--- src/rtl/ball_physics_engine.sv ---
// Pong ball engine: ball position/velocity, scores and SERVE/PLAY/OVER flow.
// Optional BALL_SPEED_RAMP_EN: each paddle hit speeds |vel_x| up to MAX_VEL.
module ball_physics_engine #(
    parameter int COORD_W     = 16,
    parameter int PADDLE_H    = 100,
    parameter int PADDLE_W    = 13,
    parameter int BALL_SIZE   = 15,
    parameter int WALL_MARGIN = 10,
    parameter int INIT_VEL    = 5,
    parameter int MAX_VEL     = 15,
    parameter int SERVE_TICKS = 60,
    parameter int SCORE_W     = 8,
    parameter int WIN_SCORE   = 11
) (
    input  logic               clk,
    input  logic               rst,
    input  logic               frame_tick,
    input  logic               restart,
    input  logic [COORD_W-1:0] dim_x,
    input  logic [COORD_W-1:0] dim_y,
    input  logic [COORD_W-1:0] lpad_x,
    input  logic [COORD_W-1:0] lpad_y,
    input  logic [COORD_W-1:0] rpad_x,
    input  logic [COORD_W-1:0] rpad_y,
    output logic [COORD_W-1:0] ball_x,
    output logic [COORD_W-1:0] ball_y,
    output logic [COORD_W-1:0] vel_x,
    output logic [COORD_W-1:0] vel_y,
    output logic [SCORE_W-1:0] score_l,
    output logic [SCORE_W-1:0] score_r,
    output logic [1:0]         score_pulse,
    output logic               serve_active,
    output logic               game_over
);
    localparam int EW    = COORD_W + 2;
    localparam int W1    = COORD_W + 1;
    localparam int CNT_W = (SERVE_TICKS < 1) ? 1 : $clog2(SERVE_TICKS + 1);

    localparam logic [CNT_W-1:0]   CNT_INIT = CNT_W'(SERVE_TICKS);
    localparam logic [COORD_W-1:0] V0       = COORD_W'(INIT_VEL);
    localparam logic [SCORE_W-1:0] SMAX     = '1;
    localparam logic [31:0]        WIN      = 32'(WIN_SCORE);
    localparam logic [W1-1:0]      BSZ      = W1'(BALL_SIZE);

    typedef enum logic [1:0] {SERVE, PLAY, OVER} state_t;

    state_t             state, state_nx;
    logic [CNT_W-1:0]   cnt, cnt_nx;
    logic [COORD_W-1:0] bx_nx, by_nx, vx_nx, vy_nx;
    logic [SCORE_W-1:0] sl_nx, sr_nx, sl_inc, sr_inc;
    logic [1:0]         pulse_nx;

    logic               vx_neg, vx_pos, vy_neg, vy_pos;
    logic               l_zone, r_zone, hit, miss, top, bot;
    logic [W1-1:0]      pad_y;
    logic [COORD_W-1:0] vx_hit, vx_new, vy_new, mid_x, mid_y, cx, cy;
    logic signed [EW-1:0] px, py, lim_x, lim_y;

    assign vx_neg = vel_x[COORD_W-1];
    assign vx_pos = !vel_x[COORD_W-1] && (vel_x != '0);
    assign vy_neg = vel_y[COORD_W-1];
    assign vy_pos = !vel_y[COORD_W-1] && (vel_y != '0);

    assign mid_x = {1'b0, dim_x[COORD_W-1:1]};
    assign mid_y = {1'b0, dim_y[COORD_W-1:1]};

    assign top = (ball_y <= COORD_W'(WALL_MARGIN)) && vy_neg;
    assign bot = ({1'b0, ball_y} + BSZ >= {1'b0, dim_y}) && vy_pos;
    assign vy_new = (top || bot) ? -vel_y : vel_y;

    // Zones are gated by direction, so at most one paddle is considered.
    assign l_zone = vx_neg &&
        ({1'b0, ball_x} < {1'b0, lpad_x} + W1'(PADDLE_W));
    assign r_zone = vx_pos && ({1'b0, ball_x} + BSZ > {1'b0, rpad_x});
    assign pad_y  = l_zone ? {1'b0, lpad_y} : {1'b0, rpad_y};
    assign hit    = ({1'b0, ball_y} + BSZ > pad_y) &&
                    ({1'b0, ball_y} < pad_y + W1'(PADDLE_H));
    assign miss   = (l_zone || r_zone) && !hit;

`ifdef BALL_SPEED_RAMP_EN
    localparam logic [COORD_W-1:0] VMAX = COORD_W'(MAX_VEL);
    logic [COORD_W-1:0] mag, mag_up;
    assign mag    = vx_neg ? -vel_x : vel_x;
    assign mag_up = (mag >= VMAX) ? VMAX : mag + COORD_W'(1);
    assign vx_hit = vx_neg ? mag_up : -mag_up;
`else
    assign vx_hit = -vel_x;
`endif

    assign vx_new = ((l_zone || r_zone) && hit) ? vx_hit : vel_x;

    // Widened signed sum so under/overflow is caught before clamping.
    assign px = $signed({2'b00, ball_x}) +
                $signed({{2{vx_new[COORD_W-1]}}, vx_new});
    assign py = $signed({2'b00, ball_y}) +
                $signed({{2{vy_new[COORD_W-1]}}, vy_new});
    assign lim_x = $signed({2'b00, dim_x} - EW'(1));
    assign lim_y = $signed({2'b00, dim_y} - EW'(1));

    assign cx = px[EW-1] ? '0 :
                (px > lim_x) ? lim_x[COORD_W-1:0] : px[COORD_W-1:0];
    assign cy = py[EW-1] ? '0 :
                (py > lim_y) ? lim_y[COORD_W-1:0] : py[COORD_W-1:0];

    assign sl_inc = (score_l == SMAX) ? score_l : score_l + SCORE_W'(1);
    assign sr_inc = (score_r == SMAX) ? score_r : score_r + SCORE_W'(1);

    always_comb begin
        state_nx = state;
        cnt_nx   = cnt;
        bx_nx    = ball_x;
        by_nx    = ball_y;
        vx_nx    = vel_x;
        vy_nx    = vel_y;
        sl_nx    = score_l;
        sr_nx    = score_r;
        pulse_nx = 2'b00;
        case (state)
            SERVE: if (frame_tick) begin
                if (cnt != '0) cnt_nx = cnt - CNT_W'(1);
                if (cnt <= CNT_W'(1)) state_nx = PLAY;
            end
            PLAY: if (frame_tick) begin
                unique case (1'b1)
                    miss && r_zone: begin
                        sl_nx    = sl_inc;
                        pulse_nx = 2'b01;
                        vx_nx    = V0;
                        state_nx = (32'(sl_inc) >= WIN) ? OVER : SERVE;
                    end
                    miss && l_zone: begin
                        sr_nx    = sr_inc;
                        pulse_nx = 2'b10;
                        vx_nx    = -V0;
                        state_nx = (32'(sr_inc) >= WIN) ? OVER : SERVE;
                    end
                    default: begin
                        bx_nx = cx;
                        by_nx = cy;
                        vx_nx = vx_new;
                        vy_nx = vy_new;
                    end
                endcase
                if (miss) begin
                    bx_nx  = mid_x;
                    by_nx  = mid_y;
                    vy_nx  = V0;
                    cnt_nx = CNT_INIT;
                end
            end
            OVER: if (restart) begin
                state_nx = SERVE;
                cnt_nx   = CNT_INIT;
                bx_nx    = mid_x;
                by_nx    = mid_y;
                vx_nx    = V0;
                vy_nx    = V0;
                sl_nx    = '0;
                sr_nx    = '0;
            end
            default: state_nx = SERVE;
        endcase
    end

    always_ff @(posedge clk) begin
        if (!rst) begin
            state       <= SERVE;
            cnt         <= CNT_INIT;
            ball_x      <= mid_x;
            ball_y      <= mid_y;
            vel_x       <= V0;
            vel_y       <= V0;
            score_l     <= '0;
            score_r     <= '0;
            score_pulse <= 2'b00;
        end else begin
            state       <= state_nx;
            cnt         <= cnt_nx;
            ball_x      <= bx_nx;
            ball_y      <= by_nx;
            vel_x       <= vx_nx;
            vel_y       <= vy_nx;
            score_l     <= sl_nx;
            score_r     <= sr_nx;
            score_pulse <= pulse_nx;
        end
    end

    assign serve_active = (state == SERVE);
    assign game_over    = (state == OVER);
endmodule

--- config.mk ---
export PLATFORM = asap7
export DESIGN_NAME = ball_physics_engine
export DESIGN_NICKNAME = d
export VERILOG_FILES = /design/src/rtl/ball_physics_engine.sv
export SDC_FILE = /design/constraint.sdc
export NUM_CORES = 1
export LEC_CHECK = 0
export BUFFER_PORTS_ARGS = -buffer_cell BUFx3_ASAP7_75t_R
export CAP_MARGIN = 10
export CORE_MARGIN = 1.5
export CORE_UTILIZATION = 35
export CORNER = BC
export DETAILED_ROUTE_END_ITERATION = 7
export PLACE_DENSITY = 0.64
export SYNTH_ARGS = -nofsm -noshare
export SYNTH_HDL_FRONTEND = slang
export SYNTH_SLANG_ARGS = --single-unit
--- constraint.sdc ---
# times in ps, capacitances in fF
create_clock -name clk -period 1195 [get_ports clk]
set_clock_uncertainty 20 [all_clocks]
set_input_delay 239 -clock clk [delete_from_list [all_inputs] [get_ports clk]]
set_output_delay 239 -clock clk [all_outputs]
set_load 5 [all_outputs]
==> summary.md, run 1 <==
| Metric | Value |
|---|---|
| Worst-margin pin slew | 184.0 ps |
| Num CTS Buffers | 9 |
| Die X | 27.85 microns |
| Hpwl dp | 5003 microns |
| Mapped Nets | 2018 |
| I/O pins | 184 |
| Max stage delay on crit path | 61 ps |
| H-tree levels | 3 |
| Clk pin slew, worst setup/hold paths | 18 ps |
| Via/cell ratio | 8.837 |
| Maximum root-to-sink buffer count | 2 |
| Largest net degree at the start of global routing | 44 |
| Gr usage total | 9.287% |
| Setup-failing EPs final | 0 |
| Final min period | 1142 ps |
| Final hold vios | 0 |
| Row count | 91 |
| Max-slew violations | 0 |
| Dominant synthesized flop cell | DFFHQNx1 |
| Synthesized cell area | 216.1 sq um |
| Hold_sp | vel_y[11] |
| Initial DRC count | 445 |
| Clock sink total | 89 |
| Max-slew headroom | 42.51% |
| Die height | 27.85 microns |
| Element type at the critical path end | flop |
| Max-Cap Viols | 0 |
| Post_cts resized | 0 |
| RSZ-0062 raised after global routing | false |
| Worst skew pair latency | 49 ps |
| Critical path type | in2reg |
| Layout cell share with drive strength beyond 1 | 39.45% |
| Maximum vdd drop | 2.019 mV |
| Core Box Area | 609.0 sq um |
| Initial Utilization | 35.48% |
| CP max FO | 18 |
| Port bufs | 183 |
| CTS tree | done |
| First-pass GRT wire length | 9170 microns |
| Fmax | 875.3 MHz |
| Root Buffer | BUFx8 |
| Worst EP required | 1219 ps |
| Core Util, Final | 38.03% |
| Avg Synthesized Cell Area | 0.1130 sq um |
| TNS Setup | 0 ps |
| Cell variety after synth | 50 |
| Hold WS | 18.68 ps |
| Worst r2r src | ball_y[6] |
| Avg WL per Cell | 2.876 microns |
| Setup bufs post-CTS | 0 |
| Highest-delay cell along the critical path | AO221x1 |
| Total congestion overflow | 0 |
| Nets@finish | 2095 |
| Crit path launch | lpad_x[0] |
| Post-Route WL | 6261 microns |
| Cts hold-fix bufs | 0 |
| Post-route ant nets | 0 |
| Syn Inst Count | 1913 |
| Final GP Congestion | 0.5995 |
| Status | finished, final reports clean |
| First drt pass iteration count | 4 |
| # fillers | 3005 |
| Yosys top cell area share | 12.01% |
| # DRC | 0 |
| Full die area | 775.4 sq um |
| Leading area contributor after synthesis | DFFHQNx1 |
| Arrival time at the worst endpoint | 1166 ps |
| DR vias | 19240 |
| Share of synthesized flip-flops with an asynchronous set or reset | 0% |
| Crit share post-route | 95.61% |
| Warning count from the yosys run | 1 |
| Register area share after synthesis | 12.01% |
| CP startpoint kind | input port |
| Number of diodes | 0 |
| Vias in the first global route | 16840 |
| Power, Total | 1.817 mW |
| Path type of the worst min-delay path | reg2reg |
| Lkg Pwr | 159.8 nW |
| Power Dens Cells | 7844 mW/mm^2 |
| #FFs+latches synth | 89 |
| Synth area leaders | DFFHQNx1, XNOR2x2, AO21x1 |
| Synthesis-to-finish area growth | 7.186% |
## report_power, final
group          internal (mW)  switching (mW)
sequential             0.164          0.0992
combinational          0.726           0.728
clock                 0.0445          0.0539
total                  0.935           0.882
## final cells by class
cell class	instances	area [sq um]	share of cell area [%]
multi-input combinational	1558	174.4	75.31
clock inverter	6	1.108	0.4784
clock buffer	10	1.808	0.7806
timing repair buffer	194	16.97	7.328
tap	182	5.307	2.291
sequential	89	25.95	11.21
inverter	138	6.036	2.606
## layer usage
layer	vias up	wire length, microns	GRT usage [%]
M1	7189	-	-
M2	10560	2313	21.07
M3	1322	3106	19.33
M4	156	645	2.414
M5	5	191	2.057
M6	3	1	0.01595
M7	-	2	0.04342
## layout by cell type, fill, tap and decap left out, types with 16 or more instances in the layout
cell type and n:
AND2x2 105, AND3x1 114, AND4x1 67, AND5x1 27, AO21x1 184, AO221x1 24
AO22x1 22, AO32x1 29, AOI21x1 37, BUFx3 194, DFFHQNx1 89, INVx1 138
MAJx2 24, NAND2x1 101, NAND3x1 16, NOR2x1 62, NOR3x1 16, OA211x2 59
OA21x2 81, OA22x2 22, OAI21x1 62, OAI22x1 21, OR2x2 71, OR3x1 121
OR4x1 40, XNOR2x2 121, XOR2x2 36
## logic make-up (layout without fill, tap and decap cells)
kind of cell             after synthesis  in the layout  synth area share (%)
AND/OR/NAND/NOR                      754            754                 32.91
AO/OA/AOI/OAI                        617            617                 34.14
XOR/XNOR                             158            158                 11.73
adder cells (fa/ha/maj)               29             29                 1.930
buffers and inverters                266            348                 7.267
flip-flops                            89             89                 12.01
## stage by stage
| step | area [sq um] | instances | worst slack [ps] |
|---|---|---|---|
| finish | 231.6 | 2177 | 52.52 |
| global route | 231.6 | 2177 | 37.87 |
| CTS | 231.6 | 2177 | 68.72 |
| detailed placement | 228.7 | 2161 | 15.02 |
| global placement | 228.7 | 2161 | 25.87 |
| floorplan | 216.1 | 1913 | 56.28 |
## flip-flops by register name (all words and copies together), names as in the netlist
name / cells
ball_x: 16
ball_y: 16
vel_x: 16
vel_y: 15
score_l: 8
score_r: 8
cnt: 6
score_pulse: 2
state: 2
## critical path: cells and delay by family
kind / cells / cell delay [ps]
adders and majority gates: 1 / 38
xor gates and xnor gates: 2 / 59
AOI/OAI and AO/OA: 13 / 399
buffers and inverters: 1 / 13
and+or+nand+nor: 13 / 397
## Yosys cell counts (27+ instances only)
| cell | number |
|---|---|
| OR3x1 | 121 |
| DFFHQNx1 | 89 |
| OR4x1 | 40 |
| NAND2x1 | 101 |
| AOI21x1 | 37 |
| OAI21x1 | 62 |
| AND4x1 | 67 |
| XNOR2x2 | 121 |
| AND3x1 | 114 |
| AND5x1 | 27 |
| AND2x2 | 105 |
| OR2x2 | 71 |
| INVx1 | 138 |
| XOR2x2 | 36 |
| AO32x1 | 29 |
| NOR2x1 | 62 |
| OA21x2 | 81 |
| OA211x2 | 59 |
| AO21x1 | 184 |
| BUFx2 | 117 |
## path summary, 6_finish.rpt
path	to	slack (ps)	depth (start not counted)
min reg2reg	vel_y[11]	19	1
max	ball_x[5]	53	30
max reg2reg	ball_y[7]	150	35
min	vel_y[11]	19	1
No activity file was read; power rests on OpenSTA's default activity.
==> run 2, diff against run 1 <==
--- a/config.mk
+++ b/config.mk
@@ -8,10 +8,10 @@
 export BUFFER_PORTS_ARGS = -buffer_cell BUFx3_ASAP7_75t_R
 export CAP_MARGIN = 10
 export CORE_MARGIN = 1.5
-export CORE_UTILIZATION = 35
+export CORE_UTILIZATION = 40
 export CORNER = BC
 export DETAILED_ROUTE_END_ITERATION = 7
-export PLACE_DENSITY = 0.64
+export PLACE_DENSITY = 0.7
 export SYNTH_ARGS = -nofsm -noshare
 export SYNTH_HDL_FRONTEND = slang
 export SYNTH_SLANG_ARGS = --single-unit
==> summary.md, run 2 (same netlist as run 1, synthesis figures left out) <==
| Metric | Value |
|---|---|
| Status | finished, final reports clean |
| H-tree levels | 3 |
| M2 wire length | 2222 microns |
| TNS Setup | 0 ps |
| Worst EP required | 1213 ps |
| Multi-input logic area | 174.4 sq um |
| Clk pin slew, worst setup/hold paths | 16 ps |
| Placed cell count | 2148 |
| I/O pins | 184 |
| RSZ-0062 raised after global routing | false |
| Commonest non-fill, non-tap cell in the layout | BUFx3 |
| R2r setup slk | 142 ps |
| Cts hold-fix bufs | 0 |
| CTS tree | done |
| Crit path capture | ball_y[7] |
| Max stage delay on crit path | 45 ps |
| Vias in the first global route | 17020 |
| Final cell count without fillers | 2164 |
| Max-Cap Viols | 0 |
| Die height | 26.24 microns |
| Post_cts resized | 0 |
| Die X | 26.24 microns |
| DR vias | 19280 |
| Power Dens Cells | 7876 mW/mm^2 |
| Maximum vdd drop | 2.226 mV |
| Final hold vios | 0 |
| Total congestion overflow | 0 |
| Port bufs | 183 |
| # DRC | 0 |
| Setup bufs post-CTS | 0 |
| Lkg Pwr | 160.2 nW |
| Synthesis-to-finish area growth | 6.970% |
| Post-route ant nets | 0 |
| Top flop regs | ball_x (16), ball_y (16), vel_x (16) |
| Crit share post-route | 95.28% |
| Arrival time at the worst endpoint | 1156 ps |
| Worst skew pair latency | 47 ps |
| Initial Utilization | 40.55% |
| Hpwl dp | 4867 microns |
| Layout cell share with drive strength beyond 1 | 39.42% |
| Reg2reg path depth | 35 |
| First-pass GRT wire length | 9073 microns |
| Full die area | 688.6 sq um |
| Final GP Congestion | 0.6181 |
| Leading cell types in the layout, fill and taps excluded | BUFx3, AO21x1, INVx1, XNOR2x2, OR3x1 |
| Reg area | 25.95 sq um |
| Avg WL per Cell | 2.819 microns |
| Clock sink total | 89 |
| Num CTS Buffers | 9 |
| Final min period | 1139 ps |
| Gr usage total | 10.12% |
| Max-slew headroom | 44.71% |
| Crit path launch | dim_y[1] |
| Post-Route WL | 6100 microns |
| Post-route cell area | 231.1 sq um |
| Reg-to-Reg End | ball_y[7] |
| Nets@finish | 2094 |
| Path type of the worst min-delay path | reg2reg |
| Via/cell ratio | 8.909 |
| Hold WS | 18.20 ps |
| First drt pass iteration count | 4 |
| Worst-margin pin slew | 176.9 ps |
| Area post-placement | 228.3 sq um |
| Number of diodes | 0 |
| Largest net degree at the start of global routing | 44 |
| CP startpoint kind | input port |
| M3 WL | 3028 microns |
| # fillers | 2735 |
| Row count | 85 |
| Root Buffer | BUFx8 |
| Fmax | 878.3 MHz |
| Core Box Area | 532.9 sq um |
| Highest-delay cell along the critical path | AND2x2 |
| Initial DRC count | 397 |
| CP max FO | 20 |
| Critical path type | in2reg |
| Element type at the critical path end | flop |
| WL M4 | 647 microns |
| Worst r2r src | ball_y[6] |
| Maximum root-to-sink buffer count | 2 |
| Setup-failing EPs final | 0 |
| Max-slew violations | 0 |
[run 2: changes by cell type in the layout (fill, tap and decap cells not counted)]
cell / previous run / this run
BUFx24: 0 / 1
BUFx3: 194 / 192
BUFx4f: 0 / 1
BUFx6f: 0 / 1
CKINVDCx5p33: 1 / 0
CKINVDCx6p67: 1 / 0
INVx3: 1 / 0
INVx5: 1 / 2
[run 2: stage by stage]
stage	util, %	power (mW)	worst slack (ps)
5_1_grt	43.37	1.875	36.64
6_report	43.37	1.820	56.41
3_3_place_gp	42.84	1.687	23.04
3_5_place_dp	42.84	1.702	15.68
2_1_floorplan	-	1.553	56.28
4_1_cts	43.37	1.810	70.98
[run 2: cell type report]
type / count / share of cell area, %
well taps: 170 / 2.145
repair buffers: 193 / 7.330
multi-input cells: 1558 / 75.46
clock inverters: 4 / 0.2019
clock buffers: 12 / 1.022
inverters: 138 / 2.611
flip-flops and latches: 89 / 11.23
[run 2: where the power goes]
| part | internal (mW) | switching [mW] | leakage (nW) |
|---|---|---|---|
| logic | 0.725 | 0.723 | 144 |
| clock network | 0.0560 | 0.0524 | 2.53 |
| registers | 0.164 | 0.0991 | 14.0 |
[run 2: layer usage]
layer	vias to the layer above	GRT usage, %	part of all wire (%)
M1	7187	-	-
M2	10450	22.99	36
M3	1443	21.24	50
M4	196	1.942	11
M5	2	2.624	3.3
M6	0	0	0
M7	-	0	0
[run 2: how the worst min path moves through the flow]
stage              start  slack, ps  cells after the start   endpoint
2_1_floorplan  vel_y[11]         17                      1  vel_y[11]
5_1_grt        vel_y[11]         19                      1  vel_y[11]
6_report       vel_y[11]         18                      1  vel_y[11]
3_5_place_dp   vel_y[11]         18                      1  vel_y[11]
4_1_cts        vel_y[11]         18                      1  vel_y[11]
3_3_place_gp   vel_y[11]         18                      1  vel_y[11]
[run 2: critical path, delay by kind of cell]
kind	cells	cell delay (ps)
AO/OA/AOI/OAI	15	352
AND/OR/NAND/NOR	7	194
adder cells (fa/ha/maj)	6	159
buffers and inverters	5	113
XOR/XNOR	3	79
